## src/rtl/led_shift_sequencer.sv

```systemverilog
// Command-driven sequencer for an 8-bit circular LED shift register:
// a prescaled base tick, a programmable step period and a stop/run motion FSM.
module led_shift_sequencer #(
    parameter int unsigned CLK_FREQ      = 25_000_000,
    parameter int unsigned TICK_DIV      = CLK_FREQ / 100,
    parameter logic [7:0]  RESET_PATTERN = 8'h1F,
    parameter logic [7:0]  RESET_PERIOD  = 8'd99
) (
    input  logic       clk,
    input  logic       rst_n,
    input  logic       cmd_valid,
    output logic       cmd_ready,
    input  logic [2:0] cmd_op,
    input  logic [7:0] cmd_data,
    output logic [7:0] leds,
    output logic       running,
    output logic       step_pulse,
    output logic       cmd_err
);
    localparam int unsigned   PW         = $clog2(TICK_DIV);
    localparam logic [PW-1:0] PRESC_LAST = PW'(TICK_DIV - 1);

    localparam logic [2:0] OP_NOP        = 3'd0;
    localparam logic [2:0] OP_LOAD       = 3'd1;
    localparam logic [2:0] OP_SET_PERIOD = 3'd2;
    localparam logic [2:0] OP_START      = 3'd3;
    localparam logic [2:0] OP_STOP       = 3'd4;
    localparam logic [2:0] OP_STEP       = 3'd5;

    localparam logic [1:0] MODE_ROT_L  = 2'd0;
    localparam logic [1:0] MODE_ROT_R  = 2'd1;
    localparam logic [1:0] MODE_BOUNCE = 2'd2;
    localparam logic [1:0] MODE_RSVD   = 2'd3;

    typedef enum logic {ST_STOP, ST_RUN} state_t;

    state_t        state;
    logic [7:0]    period;
    logic [7:0]    per_cnt;
    logic [PW-1:0] presc;
    logic [1:0]    mode;
    logic          dir_right;

    logic       tick_last;
    logic       step_now;
    logic [7:0] rot_l;
    logic [7:0] rot_r;
    logic [7:0] step_leds;
    logic       step_dir;

    assign tick_last = (presc == PRESC_LAST);
    assign step_now  = (state == ST_RUN) && tick_last && (per_cnt == period);
    assign cmd_ready = !step_now;
    assign running   = (state == ST_RUN);

    // Next pattern and direction if a step happens this cycle.
    always_comb begin
        // NOTE: every output gets a default first so no path can infer a latch.
        rot_l     = {leds[6:0], leds[7]};
        rot_r     = {leds[0], leds[7:1]};
        step_leds = rot_l;
        step_dir  = dir_right;
        case (mode)
            MODE_ROT_R: step_leds = rot_r;
            MODE_BOUNCE: begin
                if (!dir_right && leds[7]) begin
                    step_dir  = 1'b1;
                    step_leds = rot_r;
                end else if (dir_right && leds[0]) begin
                    step_dir  = 1'b0;
                    step_leds = rot_l;
                end else begin
                    step_leds = dir_right ? rot_r : rot_l;
                end
            end
            default: step_leds = rot_l;
        endcase
    end

    always_ff @(posedge clk or negedge rst_n) begin
        // NOTE: sequential state uses non-blocking assignments only, so every
        // register samples the pre-edge values regardless of statement order.
        if (!rst_n) begin
            state      <= ST_RUN;
            leds       <= RESET_PATTERN;
            period     <= RESET_PERIOD;
            mode       <= MODE_ROT_L;
            dir_right  <= 1'b0;
            presc      <= '0;
            per_cnt    <= '0;
            step_pulse <= 1'b0;
            cmd_err    <= 1'b0;
        end else begin
            step_pulse <= 1'b0;
            cmd_err    <= 1'b0;

            if (state == ST_RUN) begin
                if (tick_last) begin
                    presc   <= '0;
                    per_cnt <= per_cnt + 8'd1;
                end else begin
                    presc <= presc + 1'b1;
                end
            end

            // NOTE: a later non-blocking assignment to the same register wins,
            // so the clears below override the free-running count above.
            if (step_now) begin
                leds       <= step_leds;
                dir_right  <= step_dir;
                step_pulse <= 1'b1;
                per_cnt    <= '0;
            end else if (cmd_valid) begin
                case (cmd_op)
                    OP_NOP: ;
                    OP_LOAD: begin
                        leds    <= cmd_data;
                        presc   <= '0;
                        per_cnt <= '0;
                    end
                    OP_SET_PERIOD: begin
                        period  <= cmd_data;
                        presc   <= '0;
                        per_cnt <= '0;
                    end
                    OP_START: begin
                        if (cmd_data[1:0] == MODE_RSVD) begin
                            cmd_err <= 1'b1;
                        end else begin
                            mode      <= cmd_data[1:0];
                            dir_right <= 1'b0;
                            state     <= ST_RUN;
                            presc     <= '0;
                            per_cnt   <= '0;
                        end
                    end
                    OP_STOP: begin
                        state   <= ST_STOP;
                        presc   <= '0;
                        per_cnt <= '0;
                    end
                    OP_STEP: begin
                        // A manual step is only meaningful while stopped.
                        if (state == ST_STOP) begin
                            leds       <= step_leds;
                            dir_right  <= step_dir;
                            step_pulse <= 1'b1;
                        end
                    end
                    default: cmd_err <= 1'b1;
                endcase
            end
        end
    end

endmodule
```

## config.mk

```make
export PLATFORM = asap7
export DESIGN_NAME = led_shift_sequencer
export DESIGN_NICKNAME = d
export VERILOG_FILES = /design/src/rtl/led_shift_sequencer.sv
export SDC_FILE = /design/constraint.sdc
export NUM_CORES = 1
export LEC_CHECK = 0
export ABC_AREA = 1
export BUFFER_PORTS_ARGS = -buffer_cell BUFx4_ASAP7_75t_R
export CAP_MARGIN = 25
export CORE_MARGIN = 0.5
export CORE_UTILIZATION = 60
export CORNER = WC
export CTS_BUF_LIST = BUFx8_ASAP7_75t_R
export DETAILED_ROUTE_END_ITERATION = 10
export MAX_ROUTING_LAYER = M5
export PLACE_DENSITY = 0.79
export SLEW_MARGIN = 20
export SYNTH_ARGS = -nofsm -noshare
export SYNTH_HDL_FRONTEND = slang
export SYNTH_SLANG_ARGS = --single-unit
export TNS_END_PERCENT = 100
```

## constraint.sdc

```tcl
# times in ps, capacitances in fF
create_clock -name clk -period 1209 [get_ports clk]
set_clock_uncertainty 5 [all_clocks]
set_input_delay 241.8 -clock clk [delete_from_list [all_inputs] [get_ports clk]]
set_output_delay 241.8 -clock clk [all_outputs]
set_load 0.5 [all_outputs]
```

==> run_summary.xml, run 1 <==
<?xml version="1.0" encoding="UTF-8"?>
<metrics>
  <group name="outcome">
    <metric name="outcome" unit="">finished clean</metric>
  </group>
  <group name="synth">
    <metric name="synth_flop_cell" unit="">DFFASRHQNx1</metric>
    <metric name="combinational_family_with_the_most_area_after_synthesis" unit="">simple AND/OR/NAND/NOR gates</metric>
    <metric name="post_synth_instance_area" unit="sq um">52.3</metric>
    <metric name="ys_types" unit="">33</metric>
    <metric name="synth_seq_cells" unit="">48</metric>
    <metric name="simple_gate_area_share_of_the_yosys_netlist" unit="%">34.5</metric>
    <metric name="yosys.area_share.xor_xnor" unit="%">5.27</metric>
    <metric name="post_synth_fa_ha_maj_area_fraction" unit="%">0</metric>
    <metric name="yosys_warnings" unit="">1</metric>
    <metric name="synthDominantCellAreaShare" unit="%">34.8</metric>
    <metric name="synth_compound_area_share" unit="%">17.5</metric>
    <metric name="post_synth_most_frequent_cells" unit="">NAND2x1, INVx1, DFFASRHQNx1, OAI21x1, NOR2x1</metric>
    <metric name="synth.avg_cell_area" unit="sq um">0.130</metric>
    <metric name="synthTopCellsByArea" unit="">DFFASRHQNx1, NAND2x1, OAI21x1</metric>
    <metric name="share_of_synthesized_area_occupied_by_flip_flops_and_latches" unit="%">34.8</metric>
    <metric name="synthMostInstantiatedCell" unit="">NAND2x1</metric>
    <metric name="synthesis.instances" unit="">403</metric>
    <metric name="synthArstFlopShare" unit="%">100</metric>
    <metric name="netlist.top_cell.by_area" unit="">DFFASRHQNx1</metric>
  </group>
  <group name="routing">
    <metric name="detail-route-antenna-nets" unit="">0</metric>
    <metric name="via_cell_ratio" unit="">6.23</metric>
    <metric name="wl_per_cell" unit="microns">1.60</metric>
    <metric name="detailroute.via_count" unit="">3368</metric>
    <metric name="drt_pre_antenna_iters" unit="">3</metric>
    <metric name="detail_route.wirelength" unit="microns">867</metric>
    <metric name="drc" unit="">0</metric>
    <metric name="iteration_0_drc_count_of_the_detailed_router" unit="">94</metric>
  </group>
  <group name="layout">
    <metric name="stdcell_area" unit="sq um">58.8</metric>
    <metric name="nets" unit="">487</metric>
    <metric name="final_cell_count_no_fill" unit="">541</metric>
    <metric name="antenna-diode-count" unit="">0</metric>
    <metric name="drive_gt1_share" unit="%">19.0</metric>
    <metric name="areaGrowthSynthToFinish" unit="%">12.5</metric>
  </group>
  <group name="clock_tree">
    <metric name="hold_buffers" unit="">0</metric>
    <metric name="cts_made_buffers" unit="">5</metric>
    <metric name="clkSlewWorstSetupHoldPaths" unit="ps">25</metric>
    <metric name="cts_tree" unit="">done</metric>
    <metric name="cts_root_buffer" unit="">BUFx8</metric>
    <metric name="clk-insertion-delay-late" unit="ps">68</metric>
    <metric name="htree_num_levels" unit="">2</metric>
    <metric name="cts_repair_resize_count" unit="">0</metric>
    <metric name="number_of_buffers_between_clock_root_and_the_deepest_sink" unit="">2</metric>
    <metric name="cts_post_setup_buffers_inserted" unit="">0</metric>
    <metric name="numClockSinks" unit="">48</metric>
  </group>
  <group name="min_path">
    <metric name="holdPathEnd" unit="">presc[8]$_DFF_PN0_</metric>
    <metric name="hold_class" unit="">register to register</metric>
    <metric name="hold-path-cell-count" unit="">1</metric>
    <metric name="timing.hold.worst.start" unit="">presc[8]$_DFF_PN0_</metric>
  </group>
  <group name="critical_path">
    <metric name="critical_path.slowest_cell" unit="">DFFASRHQNx1</metric>
    <metric name="cp_num_buf_inv" unit="">1</metric>
    <metric name="rr_startpoint" unit="">running$_DFFE_PN1P_</metric>
    <metric name="crit_family" unit="">simple AND/OR/NAND/NOR gates</metric>
    <metric name="worstPathMaxFanout" unit="">6</metric>
    <metric name="crit_type" unit="">register to output pin</metric>
    <metric name="worstPathArrival" unit="ps">423</metric>
    <metric name="setup.reg_to_reg.worst_slack" unit="ps">677</metric>
    <metric name="timing.critical_path.from_type" unit="">register</metric>
    <metric name="cp_data_required_time" unit="ps">962</metric>
    <metric name="critical_path_cell_by_cell" unit="">NOR2x2, NAND3x2, NOR2x2, AND2x2, NAND2x1, BUFx4</metric>
    <metric name="worst_path_largest_cell_delay" unit="ps">135</metric>
    <metric name="cp-end-kind" unit="">output pin</metric>
    <metric name="crit_top_cell" unit="">NOR2x2</metric>
    <metric name="worst_r2r_path_depth" unit="">7</metric>
    <metric name="worst_setup_path_startpoint" unit="">running$_DFFE_PN1P_</metric>
    <metric name="rr_endpoint" unit="">period[7]$_DFFE_PN0P_</metric>
  </group>
  <group name="floorplanning">
    <metric name="die_height" unit="microns">10.3</metric>
    <metric name="die_area" unit="sq um">107</metric>
    <metric name="num_io_pins" unit="">26</metric>
    <metric name="rows" unit="">34</metric>
    <metric name="placeableCoreArea" unit="sq um">85.3</metric>
    <metric name="starting_density_of_the_core" unit="%">61.3</metric>
    <metric name="overall_die_width" unit="microns">10.3</metric>
  </group>
  <group name="timing">
    <metric name="drv_slew" unit="">0</metric>
    <metric name="setup_violators_final" unit="">0</metric>
    <metric name="setup_repair_after_global_routing_missed_its_margin" unit="">false</metric>
    <metric name="slew_headroom" unit="%">32.9</metric>
    <metric name="tightest_slew" unit="ps">215</metric>
    <metric name="finalHoldViolations" unit="">0</metric>
    <metric name="layout_min_cycle_time" unit="ps">670</metric>
    <metric name="fin_tns_setup" unit="ps">0</metric>
    <metric name="max_freq" unit="MHz">1490</metric>
    <metric name="fin_crit_sh" unit="%">55.4</metric>
    <metric name="timing.final.ws_setup" unit="ps">539</metric>
  </group>
  <group name="placed_design">
    <metric name="detailed_placement_hpwl" unit="microns">715</metric>
    <metric name="routabilityCongestion" unit="">0.566</metric>
    <metric name="placed_cell_count" unit="">534</metric>
    <metric name="placed_instance_area" unit="sq um">57.8</metric>
    <metric name="preCtsSetupSlack" unit="ps">605</metric>
    <metric name="portBuffers" unit="">25</metric>
  </group>
  <group name="power_and_ir_drop">
    <metric name="pwr-share-seq" unit="%">38.6</metric>
    <metric name="report.power.total" unit="mW">0.0934</metric>
    <metric name="swShare" unit="%">37.2</metric>
    <metric name="power.density" unit="mW/mm^2">1590</metric>
    <metric name="max-vdd-ir-drop" unit="V">0.000662</metric>
    <metric name="switching_power" unit="mW">0.0347</metric>
    <metric name="static-leakage-power" unit="nW">553</metric>
    <metric name="comb_power_share" unit="%">37.1</metric>
    <metric name="clkPwrFrac" unit="%">24.3</metric>
    <metric name="internal_power" unit="mW">0.0581</metric>
  </group>
  <group name="flow_run">
    <metric name="max-cap-violations" unit="">0</metric>
  </group>
  <group name="grt">
    <metric name="grt_start_max_net_pins" unit="">49</metric>
    <metric name="global_route.usage.total" unit="%">13.8</metric>
    <metric name="grt.overflow.total" unit="">0</metric>
    <metric name="grt_pass1_wl" unit="mm">1.48</metric>
    <metric name="grt_pass1_vias" unit="">3310</metric>
  </group>
</metrics>
-- kinds of logic (layout without fill, tap and decap cells) --
kind of cell | after synthesis | after routing
AOI/OAI and AO/OA | 80 | 80
xor gates and xnor gates | 17 | 17
and+or+nand+nor | 179 | 179
other | 1 | 48
DFF | 48 | 48
buffers and inverters | 78 | 101
-- through the flow --
stage	hold slack, ps	util [%]
2_1_floorplan	85.6	-
3_3_place_gp	93.7	67.8
3_5_place_dp	94.1	67.8
4_1_cts	94.0	69.0
5_1_grt	100	69.0
6_report	91.7	69.0
-- layout make-up --
class | count | area [sq um]
clock buffer | 5 | 0.875
multi-input combinational | 276 | 29.9
timing repair buffer | 25 | 2.55
tie | 48 | 2.10
tap | 68 | 1.98
fill | 464 | 26.5
clock inverter | 2 | 0.102
inverter | 69 | 3.09
sequential | 48 | 18.2
-- per-layer routing --
layer	vias to the layer above	wire (microns)	track usage [%]	part of all wire, %
M2	1849	340	26.2	39
M6	0	0	-	0
M4	21	60	1.50	6.9
M3	151	447	21.6	52
M1	1347	-	-	-
M7	-	0	-	0
M5	0	19	2.57	2.2
-- registers in the layout, indices dropped and copies added, names as in the netlist --
signal / cells
per_cnt: 8
presc: 18
cmd_err: 1
running: 1
step_pulse: 1
dir_right: 1
leds: 8
period: 8
mode: 2
-- worst max-delay path by stage --
stage	cells past startpoint	slack [ps]	end
3_5_place_dp	8	605	presc[3]$_DFF_PN0_
3_3_place_gp	8	619	presc[5]$_DFF_PN0_
6_report	6	539	cmd_ready
2_1_floorplan	7	680	presc[5]$_DFF_PN0_
5_1_grt	6	525	cmd_ready
4_1_cts	6	537	cmd_ready
-- power groups by stage --
stage / clock (mW) / sequential [mW] / combinational [mW]
final: 0.0227 / 0.0361 / 0.0346
after global routing: 0.0239 / 0.0364 / 0.0365
after CTS: 0.0231 / 0.0361 / 0.0346
after detailed placement: 0 / 0.0366 / 0.0346
after global placement: 0 / 0.0366 / 0.0342
after floorplan: 0 / 0.0357 / 0.0292
-- layout by cell type, fill, tap and decap left out, drive strengths merged, types with 5 or more instances in the layout --
master and n:
NOR2 45, AO21 8, AOI21 19, OAI21 41, XNOR2 8, BUF 30
INV 71, TIEHI 48, OR3 5, AND3 23, AND2 14, XOR2 9
DFFASRHQN 48, NAND2 71, NAND3 8, NOR3 9, OA21 8
(Power assumes the default switching activity.)
==> run 2, diff against run 1 <==
ABC_AREA = 0   (was 1)
PLACE_DENSITY = 0.8   (was 0.79)
clock period = 670 ps   (was 1209 ps; I/O delays follow)
==> run_summary.xml, run 2 <==
<?xml version="1.0" encoding="UTF-8"?>
<metrics>
  <group name="outcome">
    <metric name="outcome" unit="">finished clean</metric>
  </group>
  <group name="timing">
    <metric name="finalHoldViolations" unit="">0</metric>
    <metric name="tightest_slew" unit="ps">206</metric>
    <metric name="drv_slew" unit="">0</metric>
    <metric name="max_freq" unit="MHz">1640</metric>
    <metric name="fin_crit_sh" unit="%">91.1</metric>
    <metric name="fin_tns_setup" unit="ps">0</metric>
    <metric name="setup_violators_final" unit="">0</metric>
    <metric name="timing.final.ws_setup" unit="ps">59.5</metric>
    <metric name="layout_min_cycle_time" unit="ps">610</metric>
    <metric name="setup_repair_after_global_routing_missed_its_margin" unit="">false</metric>
    <metric name="slew_headroom" unit="%">35.5</metric>
  </group>
  <group name="clock_tree">
    <metric name="cts_repair_resize_count" unit="">0</metric>
    <metric name="number_of_buffers_between_clock_root_and_the_deepest_sink" unit="">2</metric>
    <metric name="clkSlewWorstSetupHoldPaths" unit="ps">28</metric>
    <metric name="hold_buffers" unit="">0</metric>
    <metric name="cts_root_buffer" unit="">BUFx8</metric>
    <metric name="htree_num_levels" unit="">2</metric>
    <metric name="cts_tree" unit="">done</metric>
    <metric name="cts_post_setup_buffers_inserted" unit="">0</metric>
    <metric name="cts_made_buffers" unit="">5</metric>
    <metric name="numClockSinks" unit="">48</metric>
    <metric name="clk-insertion-delay-late" unit="ps">70</metric>
  </group>
  <group name="power_and_ir_drop">
    <metric name="static-leakage-power" unit="nW">445</metric>
    <metric name="pwr-share-seq" unit="%">40.6</metric>
    <metric name="internal_power" unit="mW">0.114</metric>
    <metric name="comb_power_share" unit="%">34.4</metric>
    <metric name="max-vdd-ir-drop" unit="V">0.00109</metric>
    <metric name="power.density" unit="mW/mm^2">3610</metric>
    <metric name="clkPwrFrac" unit="%">24.9</metric>
    <metric name="swShare" unit="%">32.7</metric>
    <metric name="report.power.total" unit="mW">0.169</metric>
    <metric name="switching_power" unit="mW">0.0554</metric>
  </group>
  <group name="routing">
    <metric name="iteration_0_drc_count_of_the_detailed_router" unit="">57</metric>
    <metric name="detail_route.wirelength" unit="microns">711</metric>
    <metric name="drt_pre_antenna_iters" unit="">3</metric>
    <metric name="detailroute.via_count" unit="">2829</metric>
    <metric name="detail-route-antenna-nets" unit="">0</metric>
    <metric name="drc" unit="">0</metric>
    <metric name="wl_per_cell" unit="microns">1.74</metric>
    <metric name="m2_length" unit="microns">266</metric>
    <metric name="route.m3.wl" unit="microns">364</metric>
    <metric name="m4WireLength" unit="microns">69</metric>
    <metric name="via_cell_ratio" unit="">6.93</metric>
  </group>
  <group name="floorplanning">
    <metric name="rows" unit="">30</metric>
    <metric name="overall_die_width" unit="microns">9.18</metric>
    <metric name="num_io_pins" unit="">26</metric>
    <metric name="starting_density_of_the_core" unit="%">61.2</metric>
    <metric name="die_height" unit="microns">9.18</metric>
    <metric name="placeableCoreArea" unit="sq um">65.6</metric>
    <metric name="die_area" unit="sq um">84.3</metric>
  </group>
  <group name="layout">
    <metric name="leading_cell_types_in_the_layout_fill_and_taps_excluded" unit="">DFFASRHQNx1, TIEHIx1, NAND2x1</metric>
    <metric name="layout.filler_cells" unit="">351</metric>
    <metric name="nets" unit="">361</metric>
    <metric name="areaGrowthSynthToFinish" unit="%">16.8</metric>
    <metric name="antenna-diode-count" unit="">0</metric>
    <metric name="largest_reg_flops" unit="">18</metric>
    <metric name="final_cell_count_no_fill" unit="">408</metric>
    <metric name="utilization" unit="%">71.5</metric>
    <metric name="register_with_the_highest_flop_count" unit="">presc</metric>
    <metric name="drive_gt1_share" unit="%">26.7</metric>
  </group>
  <group name="placed_design">
    <metric name="routabilityCongestion" unit="">0.568</metric>
    <metric name="detailed_placement_hpwl" unit="microns">525</metric>
    <metric name="placed_cell_count" unit="">400</metric>
    <metric name="preCtsSetupSlack" unit="ps">66.0</metric>
    <metric name="portBuffers" unit="">25</metric>
  </group>
  <group name="min_path">
    <metric name="hold_class" unit="">primary input to asynchronous set/reset pin</metric>
  </group>
  <group name="synth">
    <metric name="yosys_warnings" unit="">1</metric>
    <metric name="synth.avg_cell_area" unit="sq um">0.145</metric>
    <metric name="synth_seq_cells" unit="">48</metric>
    <metric name="post_synth_instance_area" unit="sq um">40.2</metric>
    <metric name="post_synth_most_frequent_cells" unit="">DFFASRHQNx1, NAND2x1, AND3x1, AO21x1, INVx1</metric>
    <metric name="netlist.top_cell.by_area" unit="">DFFASRHQNx1</metric>
    <metric name="synth_flop_cell" unit="">DFFASRHQNx1</metric>
    <metric name="synthesis.instances" unit="">277</metric>
    <metric name="synthMostInstantiatedCell" unit="">DFFASRHQNx1</metric>
    <metric name="synthArstFlopShare" unit="%">100</metric>
    <metric name="share_of_synthesized_area_occupied_by_flip_flops_and_latches" unit="%">45.3</metric>
    <metric name="ys_types" unit="">30</metric>
    <metric name="synthDominantCellAreaShare" unit="%">45.3</metric>
    <metric name="synthTopCellsByArea" unit="">DFFASRHQNx1, NAND2x1, AND3x1</metric>
  </group>
  <group name="critical_path">
    <metric name="cp-end-kind" unit="">output pin</metric>
    <metric name="crit_type" unit="">register to output pin</metric>
    <metric name="cp_data_required_time" unit="ps">531</metric>
    <metric name="worstPathMaxFanout" unit="">6</metric>
    <metric name="timing.critical_path.from_type" unit="">register</metric>
    <metric name="worstPathArrival" unit="ps">471</metric>
  </group>
  <group name="grt">
    <metric name="grt_pass1_vias" unit="">2556</metric>
    <metric name="grt_pass1_wl" unit="mm">1.20</metric>
    <metric name="grt.overflow.total" unit="">0</metric>
    <metric name="global_route.usage.total" unit="%">14.1</metric>
    <metric name="grt_start_max_net_pins" unit="">49</metric>
  </group>
  <group name="flow_run">
    <metric name="max-cap-violations" unit="">0</metric>
  </group>
</metrics>
-- run 2: area by class of cell --
class                      instances  area (sq um)  area share (%)
multi-input combinational        196          20.2            43.0
sequential                        48          18.2            38.8
timing repair buffer              28          2.77            5.90
tie                               48          2.10            4.47
tap                               60          1.75            3.73
clock buffer                       5         0.875            1.86
inverter                          20         0.875            1.86
clock inverter                     3         0.175           0.373
-- run 2: logic make-up after synthesis --
kind of cell | Yosys count | share of synthesized area (%)
flops | 48 | 45.3
xor+xnor | 15 | 5.99
compound gates | 62 | 16.5
buf+inv | 32 | 4.35
other cells | 1 | 0.109
simple gates | 119 | 27.8
-- run 2: power by group through the flow --
stage          logic (mW)  clock network, mW  registers, mW
2_1_floorplan      0.0453                  0         0.0680
3_3_place_gp       0.0574                  0         0.0696
3_5_place_dp       0.0576                  0         0.0699
4_1_cts            0.0579             0.0424         0.0688
5_1_grt            0.0613             0.0444         0.0693
6_report           0.0584             0.0423         0.0688
-- run 2: metal layers --
layer | track usage (%) | share of wire [%]
M4 | 2.54 | 9.7
M2 | 27.5 | 37
M5 | 2.35 | 1.4
M3 | 20.9 | 51
M6 | - | 0
M7 | - | 0
-- run 2: final timing paths --
path	from	slack (ps)	end	cells past startpoint
worst max-delay path	presc[1]$_DFF_PN0_	60	cmd_ready	5
worst min-delay path	rst_n	94	period[3]$_DFFE_PN0P_	1
worst max register to register	presc[1]$_DFF_PN0_	62	per_cnt[7]$_DFF_PN0_	6
worst min register to register	presc[13]$_DFF_PN0_	101	presc[13]$_DFF_PN0_	2
max in group asynchronous	rst_n	469	running$_DFFE_PN1P_	1
min in group clk	cmd_valid	100	cmd_err$_DFF_PN0_	2
-- run 2: through the flow --
step	hold WS, ps	instance area [sq um]
6_report	93.9	46.9
5_1_grt	97.4	46.9
2_1_floorplan	86.2	42.2
3_5_place_dp	101	45.9
3_3_place_gp	102	45.9
4_1_cts	99.1	46.9
-- run 2: worst max-delay path, cell delays in order, from the launching register on --
cell         delay (ps)
DFFASRHQNx1         113
OR5x2               104
OR5x1                87
NOR2x1               32
NAND2x1              21
BUFx4                44
==> run 3, diff against run 2 <==
CORE_UTILIZATION = 35   (was 60)
PLACE_DENSITY = 0.52   (was 0.8)
clock period = 758 ps   (was 670 ps; I/O delays follow)
==> run_summary.xml, run 3 (same netlist as run 2, synthesis figures left out) <==
<?xml version="1.0" encoding="UTF-8"?>
<metrics>
  <group name="outcome">
    <metric name="outcome" unit="">finished clean</metric>
  </group>
  <group name="critical_path">
    <metric name="crit_family" unit="">simple AND/OR/NAND/NOR gates</metric>
    <metric name="worstPathMaxFanout" unit="">7</metric>
    <metric name="setup.reg_to_reg.worst_slack" unit="ps">134</metric>
    <metric name="rr_endpoint" unit="">per_cnt[7]$_DFF_PN0_</metric>
    <metric name="timing.critical_path.from_type" unit="">register</metric>
    <metric name="critical_path.slowest_cell" unit="">DFFASRHQNx1</metric>
    <metric name="critical_path_cell_by_cell" unit="">OR5x2, OR5x1, NOR2x1, NAND2x1, BUFx4</metric>
    <metric name="worst_path_largest_cell_delay" unit="ps">126</metric>
    <metric name="cp_data_required_time" unit="ps">601</metric>
    <metric name="worst_r2r_path_depth" unit="">6</metric>
    <metric name="worstPathArrival" unit="ps">494</metric>
    <metric name="crit_type" unit="">register to output pin</metric>
    <metric name="cp-end-kind" unit="">output pin</metric>
    <metric name="rr_startpoint" unit="">running$_DFFE_PN1P_</metric>
    <metric name="cp_num_buf_inv" unit="">1</metric>
  </group>
  <group name="timing">
    <metric name="setup_repair_after_global_routing_missed_its_margin" unit="">false</metric>
    <metric name="drv_slew" unit="">0</metric>
    <metric name="layout_min_cycle_time" unit="ps">651</metric>
    <metric name="fin_tns_setup" unit="ps">0</metric>
    <metric name="fin_crit_sh" unit="%">85.8</metric>
    <metric name="slew_headroom" unit="%">35.8</metric>
    <metric name="setup_violators_final" unit="">0</metric>
    <metric name="timing.hold.ws" unit="ps">103</metric>
    <metric name="finalHoldViolations" unit="">0</metric>
    <metric name="tightest_slew" unit="ps">205</metric>
    <metric name="max_freq" unit="MHz">1540</metric>
  </group>
  <group name="layout">
    <metric name="final_cell_count_no_fill" unit="">423</metric>
    <metric name="areaGrowthSynthToFinish" unit="%">17.6</metric>
    <metric name="leading_cell_types_in_the_layout_fill_and_taps_excluded" unit="">DFFASRHQNx1, TIEHIx1, NAND2x1</metric>
    <metric name="antenna-diode-count" unit="">0</metric>
    <metric name="largest_reg_flops" unit="">18</metric>
    <metric name="register_with_the_highest_flop_count" unit="">presc</metric>
    <metric name="nets" unit="">359</metric>
    <metric name="drive_gt1_share" unit="%">26.1</metric>
  </group>
  <group name="floorplanning">
    <metric name="starting_density_of_the_core" unit="%">35.9</metric>
    <metric name="rows" unit="">39</metric>
    <metric name="die_area" unit="sq um">137</metric>
    <metric name="overall_die_width" unit="microns">11.7</metric>
    <metric name="placeableCoreArea" unit="sq um">112</metric>
    <metric name="num_io_pins" unit="">26</metric>
    <metric name="die_height" unit="microns">11.7</metric>
  </group>
  <group name="power_and_ir_drop">
    <metric name="swShare" unit="%">32.5</metric>
    <metric name="max-vdd-ir-drop" unit="V">0.00208</metric>
    <metric name="switching_power" unit="mW">0.0482</metric>
    <metric name="report.power.total" unit="mW">0.148</metric>
    <metric name="pwr-share-seq" unit="%">41.7</metric>
    <metric name="power.density" unit="mW/mm^2">3130</metric>
    <metric name="clkPwrFrac" unit="%">24.7</metric>
    <metric name="static-leakage-power" unit="nW">442</metric>
    <metric name="internal_power" unit="mW">0.0994</metric>
    <metric name="comb_power_share" unit="%">33.6</metric>
  </group>
  <group name="clock_tree">
    <metric name="number_of_buffers_between_clock_root_and_the_deepest_sink" unit="">2</metric>
    <metric name="numClockSinks" unit="">48</metric>
    <metric name="clk-insertion-delay-late" unit="ps">70</metric>
    <metric name="clkSlewWorstSetupHoldPaths" unit="ps">26</metric>
    <metric name="hold_buffers" unit="">0</metric>
    <metric name="cts_repair_resize_count" unit="">0</metric>
    <metric name="cts_post_setup_buffers_inserted" unit="">0</metric>
    <metric name="htree_num_levels" unit="">2</metric>
    <metric name="cts_made_buffers" unit="">5</metric>
    <metric name="cts_tree" unit="">done</metric>
    <metric name="cts_root_buffer" unit="">BUFx8</metric>
  </group>
  <group name="min_path">
    <metric name="hold_class" unit="">register to register</metric>
    <metric name="holdPathEnd" unit="">presc[11]$_DFF_PN0_</metric>
    <metric name="timing.hold.worst.start" unit="">presc[11]$_DFF_PN0_</metric>
    <metric name="hold-path-cell-count" unit="">2</metric>
  </group>
  <group name="grt">
    <metric name="grt_pass1_wl" unit="mm">1.23</metric>
    <metric name="grt_start_max_net_pins" unit="">49</metric>
    <metric name="grt_pass1_vias" unit="">2513</metric>
    <metric name="global_route.usage.total" unit="%">9.33</metric>
    <metric name="grt.overflow.total" unit="">0</metric>
  </group>
  <group name="routing">
    <metric name="drt_pre_antenna_iters" unit="">4</metric>
    <metric name="detail-route-antenna-nets" unit="">0</metric>
    <metric name="wl_per_cell" unit="microns">1.80</metric>
    <metric name="detailroute.via_count" unit="">2769</metric>
    <metric name="detail_route.wirelength" unit="microns">760</metric>
    <metric name="via_cell_ratio" unit="">6.55</metric>
    <metric name="drc" unit="">0</metric>
    <metric name="iteration_0_drc_count_of_the_detailed_router" unit="">63</metric>
  </group>
  <group name="placed_design">
    <metric name="portBuffers" unit="">25</metric>
    <metric name="placed_cell_count" unit="">416</metric>
    <metric name="detailed_placement_hpwl" unit="microns">562</metric>
    <metric name="routabilityCongestion" unit="">0.599</metric>
  </group>
  <group name="flow_run">
    <metric name="max-cap-violations" unit="">0</metric>
  </group>
</metrics>
## run 3: changes by cell type in the layout (fill, tap and decap cells not counted), sizes merged
cell  before  now
BUF       33   31
INV       23   22
## run 3: through the flow
step,setup WS (ps),util (%),area [sq um]
global route,91.3,42.2,47.2
floorplan,156,-,42.2
global placement,141,41.3,46.3
CTS,104,42.2,47.2
finish,107,42.2,47.2
detailed placement,139,41.3,46.3
## run 3: worst max-delay path by stage
stage	startpoint	end	slack (ps)	cells after the start
global placement	running$_DFFE_PN1P_	per_cnt[7]$_DFF_PN0_	141	6
CTS	running$_DFFE_PN1P_	cmd_ready	104	5
finish	running$_DFFE_PN1P_	cmd_ready	107	5
global route	running$_DFFE_PN1P_	cmd_ready	91	5
floorplan	running$_DFFE_PN1P_	per_cnt[7]$_DFF_PN0_	156	6
detailed placement	running$_DFFE_PN1P_	per_cnt[7]$_DFF_PN0_	139	6
## run 3: worst min-delay path, stage by stage (launching register included)
cell and delay, ps:
DFFASRHQNx1 91, NAND2x1 17, AND3x1 23
## run 3: final cells by class
type                            count  area (sq um)
Timing Repair Buffer               26          2.62
Sequential cell                    48          18.2
Clock inverter                      2         0.102
Tie cell                           48          2.10
Multi-Input combinational cell    196          20.2
Tap cell                           78          2.27
Inverter                           20         0.875
Fill cell                         583          64.8
Clock buffer                        5         0.875
## run 3: power groups by stage
stage               registers (mW)  clock network (mW)  logic, mW
floorplan                   0.0601                   0     0.0400
global placement            0.0627                   0     0.0495
detailed placement          0.0625                   0     0.0497
CTS                         0.0617              0.0376     0.0498
global route                0.0625              0.0393     0.0525
finish                      0.0618              0.0366     0.0497
## run 3: metal layers
layer / GRT usage [%] / wire, microns
M7: - / 0
M6: - / 0
M4: 2.00 / 45
M3: 12.8 / 342
M2: 18.5 / 355
M5: 2.22 / 17
